--- src/rtl/sr_latch_driver_if.sv ---
// Command and feedback signals between the SR latch driver and its environment.
// The slave modport is the driver; the master side issues requests and returns latch feedback.
interface sr_latch_driver_if;
  logic set_req;
  logic clr_req;
  logic q_fb;
  logic qbar_fb;
  logic s_out;
  logic r_out;
  logic busy;
  logic done;
  logic err;
  logic conflict;

  modport master (
    output set_req,
    output clr_req,
    output q_fb,
    output qbar_fb,
    input  s_out,
    input  r_out,
    input  busy,
    input  done,
    input  err,
    input  conflict
  );

  modport slave (
    input  set_req,
    input  clr_req,
    input  q_fb,
    input  qbar_fb,
    output s_out,
    output r_out,
    output busy,
    output done,
    output err,
    output conflict
  );
endinterface

--- src/rtl/sr_latch_driver.sv ---
// Turns single-cycle set/clear requests into fixed-width S/R pulses with a dead-time gap,
// then checks the latch feedback and reports done/err.
module sr_latch_driver #(
  parameter int unsigned PULSE_W = 4,
  parameter int unsigned GAP_W   = 2
) (
  input logic              clk,
  input logic              rst,
  sr_latch_driver_if.slave bus
);

  typedef enum logic [1:0] {StIdle, StPulse, StGap, StReport} state_e;
  typedef enum logic {CmdSet, CmdClr} cmd_e;

  // Counters are loaded with width-1 so the state ends on the cycle the counter reads zero.
  localparam logic [7:0] PulseLoad = 8'(PULSE_W - 1);
  localparam logic [7:0] GapLoad   = 8'(GAP_W - 1);

  state_e     state_q;
  cmd_e       cmd_q;
  logic [7:0] cnt_q;
  logic       s_out_q;
  logic       r_out_q;
  logic       busy_q;
  logic       done_q;
  logic       err_q;
  logic       conflict_q;

  logic fb_mismatch;
  logic req_set_only;
  logic req_clr_only;
  logic req_both;

  always_comb begin
    if (cmd_q == CmdSet) begin
      fb_mismatch = !(bus.q_fb && !bus.qbar_fb);
    end else begin
      fb_mismatch = !(!bus.q_fb && bus.qbar_fb);
    end
  end

  assign req_set_only = bus.set_req && !bus.clr_req;
  assign req_clr_only = bus.clr_req && !bus.set_req;
  assign req_both     = bus.set_req && bus.clr_req;

  always_ff @(posedge clk) begin
    if (rst) begin
      state_q    <= StIdle;
      cmd_q      <= CmdSet;
      cnt_q      <= 8'd0;
      s_out_q    <= 1'b0;
      r_out_q    <= 1'b0;
      busy_q     <= 1'b0;
      done_q     <= 1'b0;
      err_q      <= 1'b0;
      conflict_q <= 1'b0;
    end else begin
      done_q     <= 1'b0;
      err_q      <= 1'b0;
      conflict_q <= 1'b0;

      unique case (state_q)
        // REPORT accepts requests exactly like IDLE so commands can run back to back.
        StIdle, StReport: begin
          state_q <= StIdle;
          s_out_q <= 1'b0;
          r_out_q <= 1'b0;
          busy_q  <= 1'b0;
          cnt_q   <= 8'd0;
          if (req_set_only || req_clr_only) begin
            state_q <= StPulse;
            cmd_q   <= req_set_only ? CmdSet : CmdClr;
            cnt_q   <= PulseLoad;
            s_out_q <= req_set_only;
            r_out_q <= req_clr_only;
            busy_q  <= 1'b1;
          end else if (req_both) begin
            conflict_q <= 1'b1;
          end
        end

        StPulse: begin
          if (cnt_q == 8'd0) begin
            state_q <= StGap;
            cnt_q   <= GapLoad;
            s_out_q <= 1'b0;
            r_out_q <= 1'b0;
          end else begin
            cnt_q <= cnt_q - 8'd1;
          end
        end

        StGap: begin
          if (cnt_q == 8'd0) begin
            state_q <= StReport;
            busy_q  <= 1'b0;
            done_q  <= 1'b1;
            err_q   <= fb_mismatch;
          end else begin
            cnt_q <= cnt_q - 8'd1;
          end
        end
      endcase
    end
  end

  assign bus.s_out    = s_out_q;
  assign bus.r_out    = r_out_q;
  assign bus.busy     = busy_q;
  assign bus.done     = done_q;
  assign bus.err      = err_q;
  assign bus.conflict = conflict_q;

endmodule
--- src/flat_wrapper.sv ---
// flat-port wrapper written by rule: the top's interface ports become plain ports
module sr_latch_driver_flat 
#(
  parameter int unsigned PULSE_W = 4,
  parameter int unsigned GAP_W   = 2
)
  (clk, rst, bus_set_req, bus_clr_req, bus_q_fb, bus_qbar_fb, bus_s_out, bus_r_out, bus_busy, bus_done, bus_err, bus_conflict);
  sr_latch_driver_if bus_i ();
  input logic clk;
  input logic rst;
  input wire logic [$bits(bus_i.set_req)-1:0] bus_set_req;
  input wire logic [$bits(bus_i.clr_req)-1:0] bus_clr_req;
  input wire logic [$bits(bus_i.q_fb)-1:0] bus_q_fb;
  input wire logic [$bits(bus_i.qbar_fb)-1:0] bus_qbar_fb;
  output wire logic [$bits(bus_i.s_out)-1:0] bus_s_out;
  output wire logic [$bits(bus_i.r_out)-1:0] bus_r_out;
  output wire logic [$bits(bus_i.busy)-1:0] bus_busy;
  output wire logic [$bits(bus_i.done)-1:0] bus_done;
  output wire logic [$bits(bus_i.err)-1:0] bus_err;
  output wire logic [$bits(bus_i.conflict)-1:0] bus_conflict;
  assign bus_i.set_req = bus_set_req;
  assign bus_i.clr_req = bus_clr_req;
  assign bus_i.q_fb = bus_q_fb;
  assign bus_i.qbar_fb = bus_qbar_fb;
  assign bus_s_out = bus_i.s_out;
  assign bus_r_out = bus_i.r_out;
  assign bus_busy = bus_i.busy;
  assign bus_done = bus_i.done;
  assign bus_err = bus_i.err;
  assign bus_conflict = bus_i.conflict;
  sr_latch_driver #(.PULSE_W(PULSE_W), .GAP_W(GAP_W)) u_core (.clk(clk), .rst(rst), .bus(bus_i));
endmodule
--- config.mk ---
export PLATFORM = asap7
export DESIGN_NAME = sr_latch_driver_flat
export DESIGN_NICKNAME = d
export VERILOG_FILES = /design/src/rtl/sr_latch_driver_if.sv /design/src/rtl/sr_latch_driver.sv /design/src/flat_wrapper.sv
export SDC_FILE = /design/constraint.sdc
export NUM_CORES = 1
export LEC_CHECK = 0
export BUFFER_PORTS_ARGS = -buffer_cell BUFx2_ASAP7_75t_R
export CAP_MARGIN = 5
export CORE_UTILIZATION = 45
export CORNER = TC
export CTS_CLUSTER_DIAMETER = 50
export DETAILED_ROUTE_END_ITERATION = 12
export PLACE_DENSITY = 0.8
export REMOVE_ABC_BUFFERS = 1
export SYNTH_ARGS = -nofsm -noshare
export SYNTH_HDL_FRONTEND = slang
export SYNTH_SLANG_ARGS = --single-unit
--- constraint.sdc ---
# times in ps, capacitances in fF
create_clock -name clk -period 230 [get_ports clk]
set_clock_uncertainty 5 [all_clocks]
set_input_delay 11.5 -clock clk [delete_from_list [all_inputs] [get_ports clk]]
set_output_delay 11.5 -clock clk [all_outputs]
set_load 2 [all_outputs]
# ---- Yosys cells after proc, flatten, opt, wreduce, memory -nomap -nowiden
# Index checks and enable logic that the tools add are counted.
dict set report word_totals {
  reg_bits 17
  output_inout_bits 6
  wordCells 62
}
dict set report classes {
  addsub 1
  n_eq_ne 6
  muxes 19
  n_bitwise 3
  n_reduce_logical 24
}
# op n
set op_table {}
lappend op_table {{$pmux W8 S3} 1}
lappend op_table {{$mux W8} 2}
lappend op_table {{$mux W1} 9}
lappend op_table {{$logic_not A8 Y1} 1}
lappend op_table {{$reduce_and A2 Y1} 4}
lappend op_table {{$sub A8 B1 Y8 const B} 1}
lappend op_table {{$logic_not A1 Y1} 6}
lappend op_table {{$mux W2} 3}
lappend op_table {{$pmux W1 S2} 3}
lappend op_table {{$pmux W2 S3} 1}
lappend op_table {{$reduce_or A3 Y1} 2}
lappend op_table {{$logic_and A1 B1 Y1} 5}
lappend op_table {{$eq A2 B2 Y1 const B} 2}
lappend op_table {{$ne A2 B1 Y1 const B} 2}
lappend op_table {{$reduce_bool A2 Y1} 2}
lappend op_table {{$reduce_or A2 Y1} 2}
lappend op_table {{$not A1 Y1} 3}
lappend op_table {{$eq A2 B1 Y1 const B} 1}
lappend op_table {{$logic_not A2 Y1} 1}
lappend op_table {{$ne A2 B2 Y1 const B} 1}
lappend op_table {{$logic_or A1 B1 Y1} 1}

# ---- Depth between registers and ports, before layout
# Gate-level depths: netlist (run 1).
dict set report depth {
  word_depth 5
  mapped_depth 5
}

# ---- Worst setup path before layout (run 1)
# No wires, ideal clock.
dict set report synth_timing {
  path_type {register -> register}
  from {reg u_core.cnt_q[1]}
  to {reg u_core.err_q, in the netlist u_core.bus.err}
  setup_ps 20.1
  arrival_ps 216.5
  slack_ps -11.6
  stages_incl_launch_ff 5
  n_path_buf 0
  synth_period_minus_slack_ps 241.6
  path_cell_list {DFFHQNx1 -> AND5x2 -> AND3x2 -> AND5x2 -> OA211x2}
}
dict set report synth_via {
  elab_chain_len 3
}
# element line
set synth_lines {}
lappend synth_lines {{start, declared} sr_latch_driver.sv:21} ;# logic [7:0] cnt_q;
lappend synth_lines {{start signal, assigned} sr_latch_driver.sv:73} ;# cnt_q <= PulseLoad;
lappend synth_lines {{start signal, assigned} sr_latch_driver.sv:85} ;# cnt_q <= GapLoad;
lappend synth_lines {{start signal, assigned} sr_latch_driver.sv:89} ;# cnt_q <= cnt_q - 8'd1;
lappend synth_lines {{$logic_not A8 Y1} sr_latch_driver.sv:94} ;# if (cnt_q == 8'd0) begin
lappend synth_lines {{$not A1 Y1 (no source line)} n/a}
lappend synth_lines {{$reduce_or A3 Y1 (no source line)} n/a}
lappend synth_lines {{end signal, assigned} sr_latch_driver.sv:98} ;# err_q <= fb_mismatch;
lappend synth_lines {{end, declared} sr_latch_driver.sv:26} ;# logic err_q;
# Every way passes these cells.
# A chain may end at the register's enable or synchronous reset.

# ---- Final worst setup path (run 1)
dict set report layout_timing {
  from {reg u_core.cnt_q[0]}
  to {reg u_core.err_q, in the netlist u_core.bus.err}
}
# Same word-level chain as after synthesis.

==> metrics, run 1 <==
final setup violation count 0; Seq/Total Area, Yosys 40.7%; Buf+Inv Stages, Crit Path 0; overall power 0.475 mW; Sink Count 17; clock period minus worst slack 224 ps; gpl congestion 0.467; ys flop type DFFHQNx1; CP max stage cell DFFHQNx1; pwr dens 30300 nW/um^2; outcome complete, no violations; WHS Endpoint u_core.bus.err; wl on M2 75 um; Rel. slew slack 83.3%; drt drc 0; Leak 13.5 nW; pre-CTS setup slack -0.0859 ps; Synth-to-Final Area Change 28.9%; Core Area 24.9 um^2; Port Buffer Count 11; TritonCTS buffer count 3; Chip Width 7.20 um; Synth Register Bits 17; final setup margin 6.03 ps; Async S/R FF share, synth 0%; layout cell share with drive strength beyond 1 49.2%; die height 7.20 um; number of max-cap violations 0; final wirelength 201 um; f_max 4460 MHz; hold_ws 8.84 ps; wire per inst 1.27 um; R2R Setup Slk 6 ps; Setup crit start u_core.cnt_q[0]; largest net degree at the start of global routing 10; family with the most delay on the worst path simple AND/OR/NAND/NOR gates; Fin. Hold Viols 0; first-iteration detailed-routing DRC count 12; RSZ-0062 raised after global routing no; Tot GR Track Use 5.19%; Worst Setup Path Type flop to flop; final worst-path cycle share 97.4%; worst-skew pair later-pin latency 44 ps; gr ovfl total 0; CTS tree built; DP Wirelength 153 um; worst r2r path cells 4; cell with the most instances after synthesis DFFHQNx1; vias in the first global route 831; most common cell type on the critical path AND5x2; syn avg cell area 0.138 um^2; share of the synthesized area in the top cell type 40.7%; Ant. Diodes 0; via/cell ratio 5.37; first-pass GRT wire length 329 um; required time of the critical path 259 ps; M3 wire len 101 um; First-pass DRT Iterations 2; Worst Max-Slew Pin Slew 53.4 ps; Hold Path Stages 3; Worst Hold Launch bus_qbar_fb; Worst Setup End Kind flop; Arr. time, crit path 253 ps; RR Endpoint u_core.bus.err; Hold/Removal Path Class primary input to flop; root buffer cell BUFx2; Worst Path Max Fanout 4; Site Rows 18; final max-slew violation count 0; Synth top cells by count DFFHQNx1, INVx1, OA21x2; Worst-path clk slew 30 ps; via count 848; R2R Path Start u_core.cnt_q[0]; H-tree levels 1; CTS Buffer Depth 2; mapped cell area 12.2 um^2; Initial Util 48.8%; CP peak stage delay 69 ps; Peak supply drop 12.0 mV; num ports 12; Area contributors post-synth DFFHQNx1, OA21x2, NAND2x1; die area 51.9 um^2; M4 WL 17 um; synth unique cells 24; worst-path cell chain AND5x2, AND3x2, AND5x2, OA211x2; Syn. warnings 1; cell taking the most area after synthesis DFFHQNx1; Detail Route Antenna Nets 0; final core utilization 62.9%; Post-Syn Instances 88; CP startpoint kind flop; Final nets 129
[tightest hold or removal path, cell delays in order]
cell and delay (ps):
BUFx2 15, BUFx2 18, OA211x2 30
[per-layer routing]
metal / GRT usage (%) / share of wire (%)
M7: 0 / 0
M6: 0 / 0
M5: 2.43 / 3.5
M4: 1.80 / 8.5
M3: 11.4 / 50
M2: 9.68 / 37
[registers in the layout, indices dropped and copies added (netlist names)]
| signal | cells |
|---|---|
| u_core.bus.r_out | 1 |
| u_core.bus.err | 1 |
| u_core.bus.s_out | 1 |
| u_core.bus.conflict | 1 |
| u_core.cnt_q | 8 |
| u_core.state_q | 2 |
| u_core.bus.done | 1 |
| u_core.bus.busy | 1 |
| u_core.cmd_q | 1 |
[through the flow]
step           TNS [ps]  cell area [um^2]  cells
2_1_floorplan     -15.6              11.8     85
3_3_place_gp          0              14.5    142
3_5_place_dp    -0.0859              14.5    142
4_1_cts               0              15.5    156
5_1_grt               0              15.7    158
6_report              0              15.7    158
[kinds of logic after synthesis]
group,count (synthesis),synth area share [%]
XOR/XNOR,3,3.95
AND/OR/NAND/NOR,31,26.9
flip-flops,17,40.7
AO/OA/AOI/OAI,21,20.4
buffers and inverters,16,8.02
[power breakdown]
| group | switching [mW] | leakage [nW] | internal [mW] |
|---|---|---|---|
| sequential | 0.0219 | 3.78 | 0.134 |
| combinational | 0.131 | 9.43 | 0.143 |
| clock | 0.0275 | 0.273 | 0.0178 |
| total | 0.180 | 13.5 | 0.295 |
[area by class of cell]
class / instances / area, um^2
Inverter: 13 / 0.569
Multi-Input combinational cell: 55 / 6.24
Sequential cell: 17 / 4.96
Tap cell: 36 / 1.05
Fill cell: 132 / 9.24
Clock buffer: 4 / 0.292
Timing Repair Buffer: 33 / 2.58
[worst max path at each step]
stage	to	cells past startpoint
after floorplan	u_core.bus.err	4
after global placement	u_core.bus.err	4
after detailed placement	u_core.bus.err	4
after CTS	u_core.bus.err	4
after global routing	u_core.bus.r_out	6
final	u_core.bus.err	4
[repair_timing]
item,4_1_cts,5_1_grt
endpoints found under the hold margin,9,0
hold buffers,10,0
setup endpoints to repair,0,2
setup buffers,0,2
resized for setup,0,0
[layout by cell type (no fill, tap or decap), drive strengths merged]
| cell | instances |
|---|---|
| AND2 | 1 |
| AND3 | 4 |
| AND4 | 5 |
| AND5 | 2 |
| AO21 | 2 |
| AO211 | 1 |
| AO221 | 1 |
| AOI21 | 5 |
| AOI211 | 1 |
| BUF | 37 |
| DFFHQN | 17 |
| INV | 13 |
| NAND2 | 7 |
| NOR2 | 7 |
| OA21 | 9 |
| OA211 | 2 |
| OR2 | 1 |
| OR3 | 3 |
| OR4 | 1 |
| XNOR2 | 1 |
| XOR2 | 2 |
No activity file was read; power rests on OpenSTA's default activity.
==> run 2: changes to the inputs <==
--- a/config.mk
+++ b/config.mk
@@ -11,8 +11,9 @@
 export CORNER = TC
 export CTS_CLUSTER_DIAMETER = 50
 export DETAILED_ROUTE_END_ITERATION = 12
-export PLACE_DENSITY = 0.8
+export PLACE_DENSITY = 0.77
 export REMOVE_ABC_BUFFERS = 1
+export SETUP_SLACK_MARGIN = 20.0
 export SYNTH_ARGS = -nofsm -noshare
 export SYNTH_HDL_FRONTEND = slang
 export SYNTH_SLANG_ARGS = --single-unit
==> constraint.sdc (replaced) <==
# times in ps, capacitances in fF
create_clock -name clk -period 235 [get_ports clk]
set_clock_uncertainty 5 [all_clocks]
set_input_delay 11.75 -clock clk [delete_from_list [all_inputs] [get_ports clk]]
set_output_delay 11.75 -clock clk [all_outputs]
set_load 2 [all_outputs]
==> run 2 against run 1 <==
  * Wire length rose by 1.5%
  * Largest power group unchanged
  * Critical path type unchanged
  * Global-route usage rose by 0.071 points
  * Clock power fell by 4%
  * Sequential power barely moved
  * Critical path depth rose by 1
  * Hold slack improved by 0.56 ps
==> metrics, run 2 (synthesis gave the netlist of run 1 again) <==
gpl congestion 0.465 (-0.43%); final max-slew violation count 0 (unchanged); CP max stage cell DFFHQNx1; clock period minus worst slack 214 ps (-9.93 ps); root buffer cell BUFx2; Core Area 24.9 um^2 (unchanged); top flop regs u_core.cnt_q: 8 flops, u_core.state_q: 2 flops; Worst Max-Slew Pin Slew 54.2 ps (+0.775 ps); Hold Path Stages 3 (unchanged); Layout fillers 121 (-8.3%); Worst-path clk slew 30 ps (about the same); CTS tree built; DP Wirelength 144 um (-5.9%); Net Sw Power 0.185 mW (+2.8%); top routing layer used M5; RR Endpoint u_core.state_q[0]; TritonCTS buffer count 3 (unchanged); Peak supply drop 11.9 mV (-1.4%); Detail Route Antenna Nets 0 (unchanged); H-tree levels 1 (unchanged); Final nets 128 (-0.78%); Leak 13.8 nW (+2.3%); f_max 4670 MHz (+4.6%); register area 4.96 um^2 (unchanged); Worst Hold Launch bus_qbar_fb; hold_ws 9.40 ps (+0.558 ps); R2R Path Start u_core.cnt_q[4]; RSZ-0062 raised after global routing yes; Hold/Removal Path Class primary input to flop; worst-path cell chain BUFx3, AND4x2, AO211x2, OA211x2, NOR2x1; Port Buffer Count 11 (unchanged); worst r2r path cells 5 (+1); multi-input combinational cell area 6.43 um^2 (+3.0%); M4 WL 15 um (-12%); Int Pwr 0.305 mW (+3.4%); CP peak stage delay 62 ps (-7 ps); die height 7.20 um (unchanged); wl on M2 81 um (+8.0%); Worst Setup Path Type flop to flop; Site Rows 18 (unchanged); required time of the critical path 270 ps (+11 ps); First-pass DRT Iterations 3 (+1); CTS Buffer Depth 2 (unchanged); commonest non-fill, non-tap cell in the layout BUFx2; pwr dens 30800 nW/um^2 (+1.9%); Largest Register u_core.cnt_q; worst-skew pair later-pin latency 44 ps (about the same); first-pass GRT wire length 353 um (+7.3%); setup TNS 0 ps (unchanged); final setup violation count 0 (unchanged); max reg flops 8 (unchanged); via/cell ratio 5.55 (+3.4%); Chip Width 7.20 um (unchanged); final core utilization 63.7% (+0.76 points); final worst-path cycle share 91.1% (-6.3 points); die area 51.9 um^2 (unchanged); M3 wire len 103 um (+2.0%); sequential power share 31.0% (-1.8 points); gr ovfl total 0 (unchanged); WHS Endpoint u_core.bus.err; Arr. time, crit path 249 ps (-4 ps); via count 871 (+2.7%); Fin. Hold Viols 0 (unchanged); Tot GR Track Use 5.26% (+0.071 points); Sink Count 17 (unchanged); Ant. Diodes 0 (unchanged); final wirelength 204 um (+1.5%); Net Sw Frac 37.8% (-0.14 points); commonest non-fill, non-tap cells in the layout BUFx2, DFFHQNx1, INVx1; num ports 12 (unchanged); R2R Setup Slk 21 ps (+15 ps); outcome complete, no violations; largest net degree at the start of global routing 10 (unchanged); number of max-cap violations 0 (unchanged); first-iteration detailed-routing DRC count 7 (-5); Initial Util 48.8% (unchanged); CP startpoint kind flop; drt drc 0 (unchanged); Worst Setup End Kind flop; Synth-to-Final Area Change 30.4%; Worst Path Max Fanout 3 (-1); vias in the first global route 864 (+4.0%); Logic pwr share 60.1% (+2.4 points); wire per inst 1.30 um (+2.1%); Rel. slew slack 83.1% (-0.24 points); clock share of power 8.9% (-0.6 points); layout cell share with drive strength beyond 1 52.1% (+2.9 points)
-- run 2: worst max-delay path: cells and delay by family (launching register included) --
| family | cells | cell delay [ps] |
|---|---|---|
| AOI/OAI and AO/OA | 2 | 66 |
| buffers and inverters | 1 | 23 |
| DFF | 1 | 62 |
| and+or+nand+nor | 2 | 54 |
-- run 2: worst max-delay path by stage --
| stage | start | endpoint | slack [ps] | cells after the start |
|---|---|---|---|---|
| after global placement | u_core.cnt_q[4] | u_core.bus.err | 12 | 4 |
| after detailed placement | u_core.cnt_q[1] | u_core.bus.err | 9 | 4 |
| after global routing | u_core.cnt_q[4] | u_core.state_q[0] | 18 | 5 |
| final | u_core.cnt_q[4] | u_core.state_q[0] | 21 | 5 |
| after floorplan | u_core.cnt_q[0] | u_core.bus.err | -11 | 4 |
| after CTS | u_core.cnt_q[2] | u_core.cnt_q[3] | 20 | 5 |
-- run 2: stage by stage --
stage                     setup WS [ps]  instances  instance area (um^2)  power [mW]
after floorplan                   -10.6         85                  11.8       0.346
after global placement             11.7        140                  14.3       0.396
after detailed placement           8.97        140                  14.3       0.398
after CTS                          19.8        155                  15.6       0.467
after global routing               17.7        157                  15.9       0.506
final                              21.0        157                  15.9       0.490
-- run 2: layer usage --
| layer | up-vias | track usage [%] |
|---|---|---|
| M1 | 365 | - |
| M2 | 462 | 10.7 |
| M3 | 37 | 11.5 |
| M4 | 7 | 1.64 |
| M5 | 0 | 1.68 |
| M6 | 0 | 0 |
| M7 | - | 0 |
-- run 2: final cells by class --
cell class                 instances  area share [%]
sequential                        17            31.2
timing repair buffer              32            16.2
clock buffer                       4            1.84
inverter                          13            3.67
multi-input combinational         55            40.5
tap                               36            6.61
-- run 2: power by group through the flow --
| stage | Clock [mW] | Sequential (mW) | Combinational (mW) |
|---|---|---|---|
| after floorplan | 0 | 0.164 | 0.182 |
| after global placement | 0 | 0.155 | 0.241 |
| after detailed placement | 0 | 0.156 | 0.242 |
| after CTS | 0.0437 | 0.152 | 0.271 |
| after global routing | 0.0470 | 0.153 | 0.306 |
| final | 0.0434 | 0.152 | 0.294 |
-- run 2: repair_timing --
item / CTS / global route
endpoints found under the hold margin: 8 / 0
hold buffers: 9 / 0
setup buffers: 2 / 2
gates resized for setup: 2 / 5
setup endpoints to repair: 7 / 8
pin swaps: 2 / 6
==> run 3: changes to the inputs <==
--- a/config.mk
+++ b/config.mk
@@ -7,8 +7,10 @@
 export LEC_CHECK = 0
 export BUFFER_PORTS_ARGS = -buffer_cell BUFx2_ASAP7_75t_R
 export CAP_MARGIN = 5
+export CORE_MARGIN = 2
 export CORE_UTILIZATION = 45
 export CORNER = TC
+export CTS_BUF_LIST = BUFx8_ASAP7_75t_R
 export CTS_CLUSTER_DIAMETER = 50
 export DETAILED_ROUTE_END_ITERATION = 12
 export PLACE_DENSITY = 0.77
==> run 3 against run 2 <==
  * Via count fell by 5.1%
  * Critical path depth is the same
  * Register-to-register slack worse by 3 ps
  * Highest routed layer unchanged
  * Largest cell class unchanged
  * Global-route usage decreased by 2.0 points
  * Critical path type unchanged
  * Cell area down 1.1%
  * Non-clock buffer count decreased by 5
  * Final cell count down 3.2%
==> metrics, run 3 (synthesis gave the netlist of run 1 again) <==
outcome complete, no violations; via/cell ratio 5.44 (-1.9%); Tot GR Track Use 3.26% (-2.0 points); drt drc 0 (unchanged); final worst-path cycle share 92.3% (+1.2 points); Ant. Diodes 0 (unchanged); Hold Path Stages 3 (unchanged); Worst Path Max Fanout 4 (+1); commonest non-fill, non-tap cell in the layout DFFHQNx1; Final nets 123 (-3.9%); number of max-cap violations 0 (unchanged); overall power 0.501 mW (+2.4%); gpl congestion 0.470 (+1.0%); Site Rows 18 (unchanged); CP startpoint kind flop; largest net degree at the start of global routing 10 (unchanged); pwr dens 31900 nW/um^2 (+3.5%); hold_ws 1.63 ps (-7.77 ps); via count 827 (-5.1%); CTS tree built; f_max 4610 MHz (-1.3%); Fin. Hold Viols 0 (unchanged); Peak supply drop 13.5 mV (+14%); required time of the critical path 264 ps (-6 ps); Port Buffer Count 11 (unchanged); Core Area 24.9 um^2 (unchanged); Worst-path clk slew 14 ps (-16 ps); num ports 12 (unchanged); H-tree levels 1 (unchanged); CTS Buffer Depth 2 (unchanged); Largest Register u_core.cnt_q; Synth-to-Final Area Change 29.0%; commonest non-fill, non-tap cells in the layout DFFHQNx1, BUFx2, INVx1; Detail Route Antenna Nets 0 (unchanged); Leak 13.7 nW (-0.45%); DP Wirelength 160 um (+11%); clock period minus worst slack 217 ps (+2.76 ps); worst r2r path cells 5 (unchanged); Chip Width 9.20 um (+28%); max reg flops 8 (unchanged); die height 9.20 um (+28%); final wirelength 215 um (+5.4%); first-pass GRT wire length 367 um (+4.0%); First-pass DRT Iterations 2 (-1); Rel. slew slack 82.4% (-0.62 points); top flop regs u_core.cnt_q: 8 flops, u_core.state_q: 2 flops; Arr. time, crit path 246 ps (-3 ps); die area 84.7 um^2 (+63%); vias in the first global route 825 (-4.5%); layout cell share with drive strength beyond 1 48.3% (-3.8 points); final max-slew violation count 0 (unchanged); Hold/Removal Path Class primary input to flop; Sink Count 17 (unchanged); wire per inst 1.41 um (+8.9%); first-iteration detailed-routing DRC count 14 (+7); TritonCTS buffer count 3 (unchanged); final setup violation count 0 (unchanged); Worst Setup Path Type flop to flop; gr ovfl total 0 (unchanged); root buffer cell BUFx8; Initial Util 48.8% (unchanged); RSZ-0062 raised after global routing yes; setup TNS 0 ps (unchanged); worst-skew pair later-pin latency 44 ps (about the same); Worst Setup End Kind flop; Worst Max-Slew Pin Slew 56.2 ps (+2.00 ps)
run 3: final timing paths:
check	startpoint	endpoint	slack [ps]
hold / removal	bus_q_fb	u_core.bus.err	2
setup / recovery	u_core.cnt_q[4]	u_core.bus.err	18
hold reg to reg	u_core.bus.r_out	u_core.bus.r_out	63
setup reg to reg	u_core.cnt_q[4]	u_core.bus.err	18
run 3: metrics by stage:
| stage | util, % | setup WS [ps] | std cells | area [um^2] |
|---|---|---|---|---|
| floorplan | - | -10.6 | 85 | 11.8 |
| global placement | 57.4 | 11.5 | 140 | 14.3 |
| detailed placement | 57.4 | 7.50 | 140 | 14.3 |
| CTS | 62.0 | 18.6 | 150 | 15.5 |
| global route | 63.0 | 15.7 | 152 | 15.7 |
| finish | 63.0 | 18.2 | 152 | 15.7 |
run 3: layer usage:
metal	wire length (um)	part of all wire (%)	track usage, %
M2	91	42	7.29
M5	6	2.8	1.33
M3	102	47	6.04
M4	14	6.5	1.22
M6	0	0	0
M7	0	0	0
run 3: power breakdown:
group | switching [mW] | leakage, nW | total (mW) | internal [mW]
Clock | 0.0280 | 0.742 | 0.0721 | 0.0442
Sequential | 0.0218 | 3.78 | 0.154 | 0.132
Combinational | 0.135 | 9.21 | 0.275 | 0.140
run 3: layout make-up:
class	instances	area (um^2)
well taps	36	1.05
flip-flops and latches	17	4.96
inverters	13	0.569
clock inverters	1	0.0437
multi-input cells	55	6.43
fillers	136	9.23
clock buffers	3	0.525
repair buffers	27	2.13
run 3: critical path, stage by stage, from the launching register on:
cell	delay [ps]
DFFHQNx1	55
BUFx3	21
AND5x2	33
AND3x4	31
AND5x2	33
OA211x2	27
run 3: repair_timing:
action	in CTS	in global routing
setup endpoints to repair	6	7
endpoints found under the hold margin	8	0
setup buffers	1	2
pin swaps	2	4
resized for setup	2	2
hold buffers	5	0
cloned	0	0
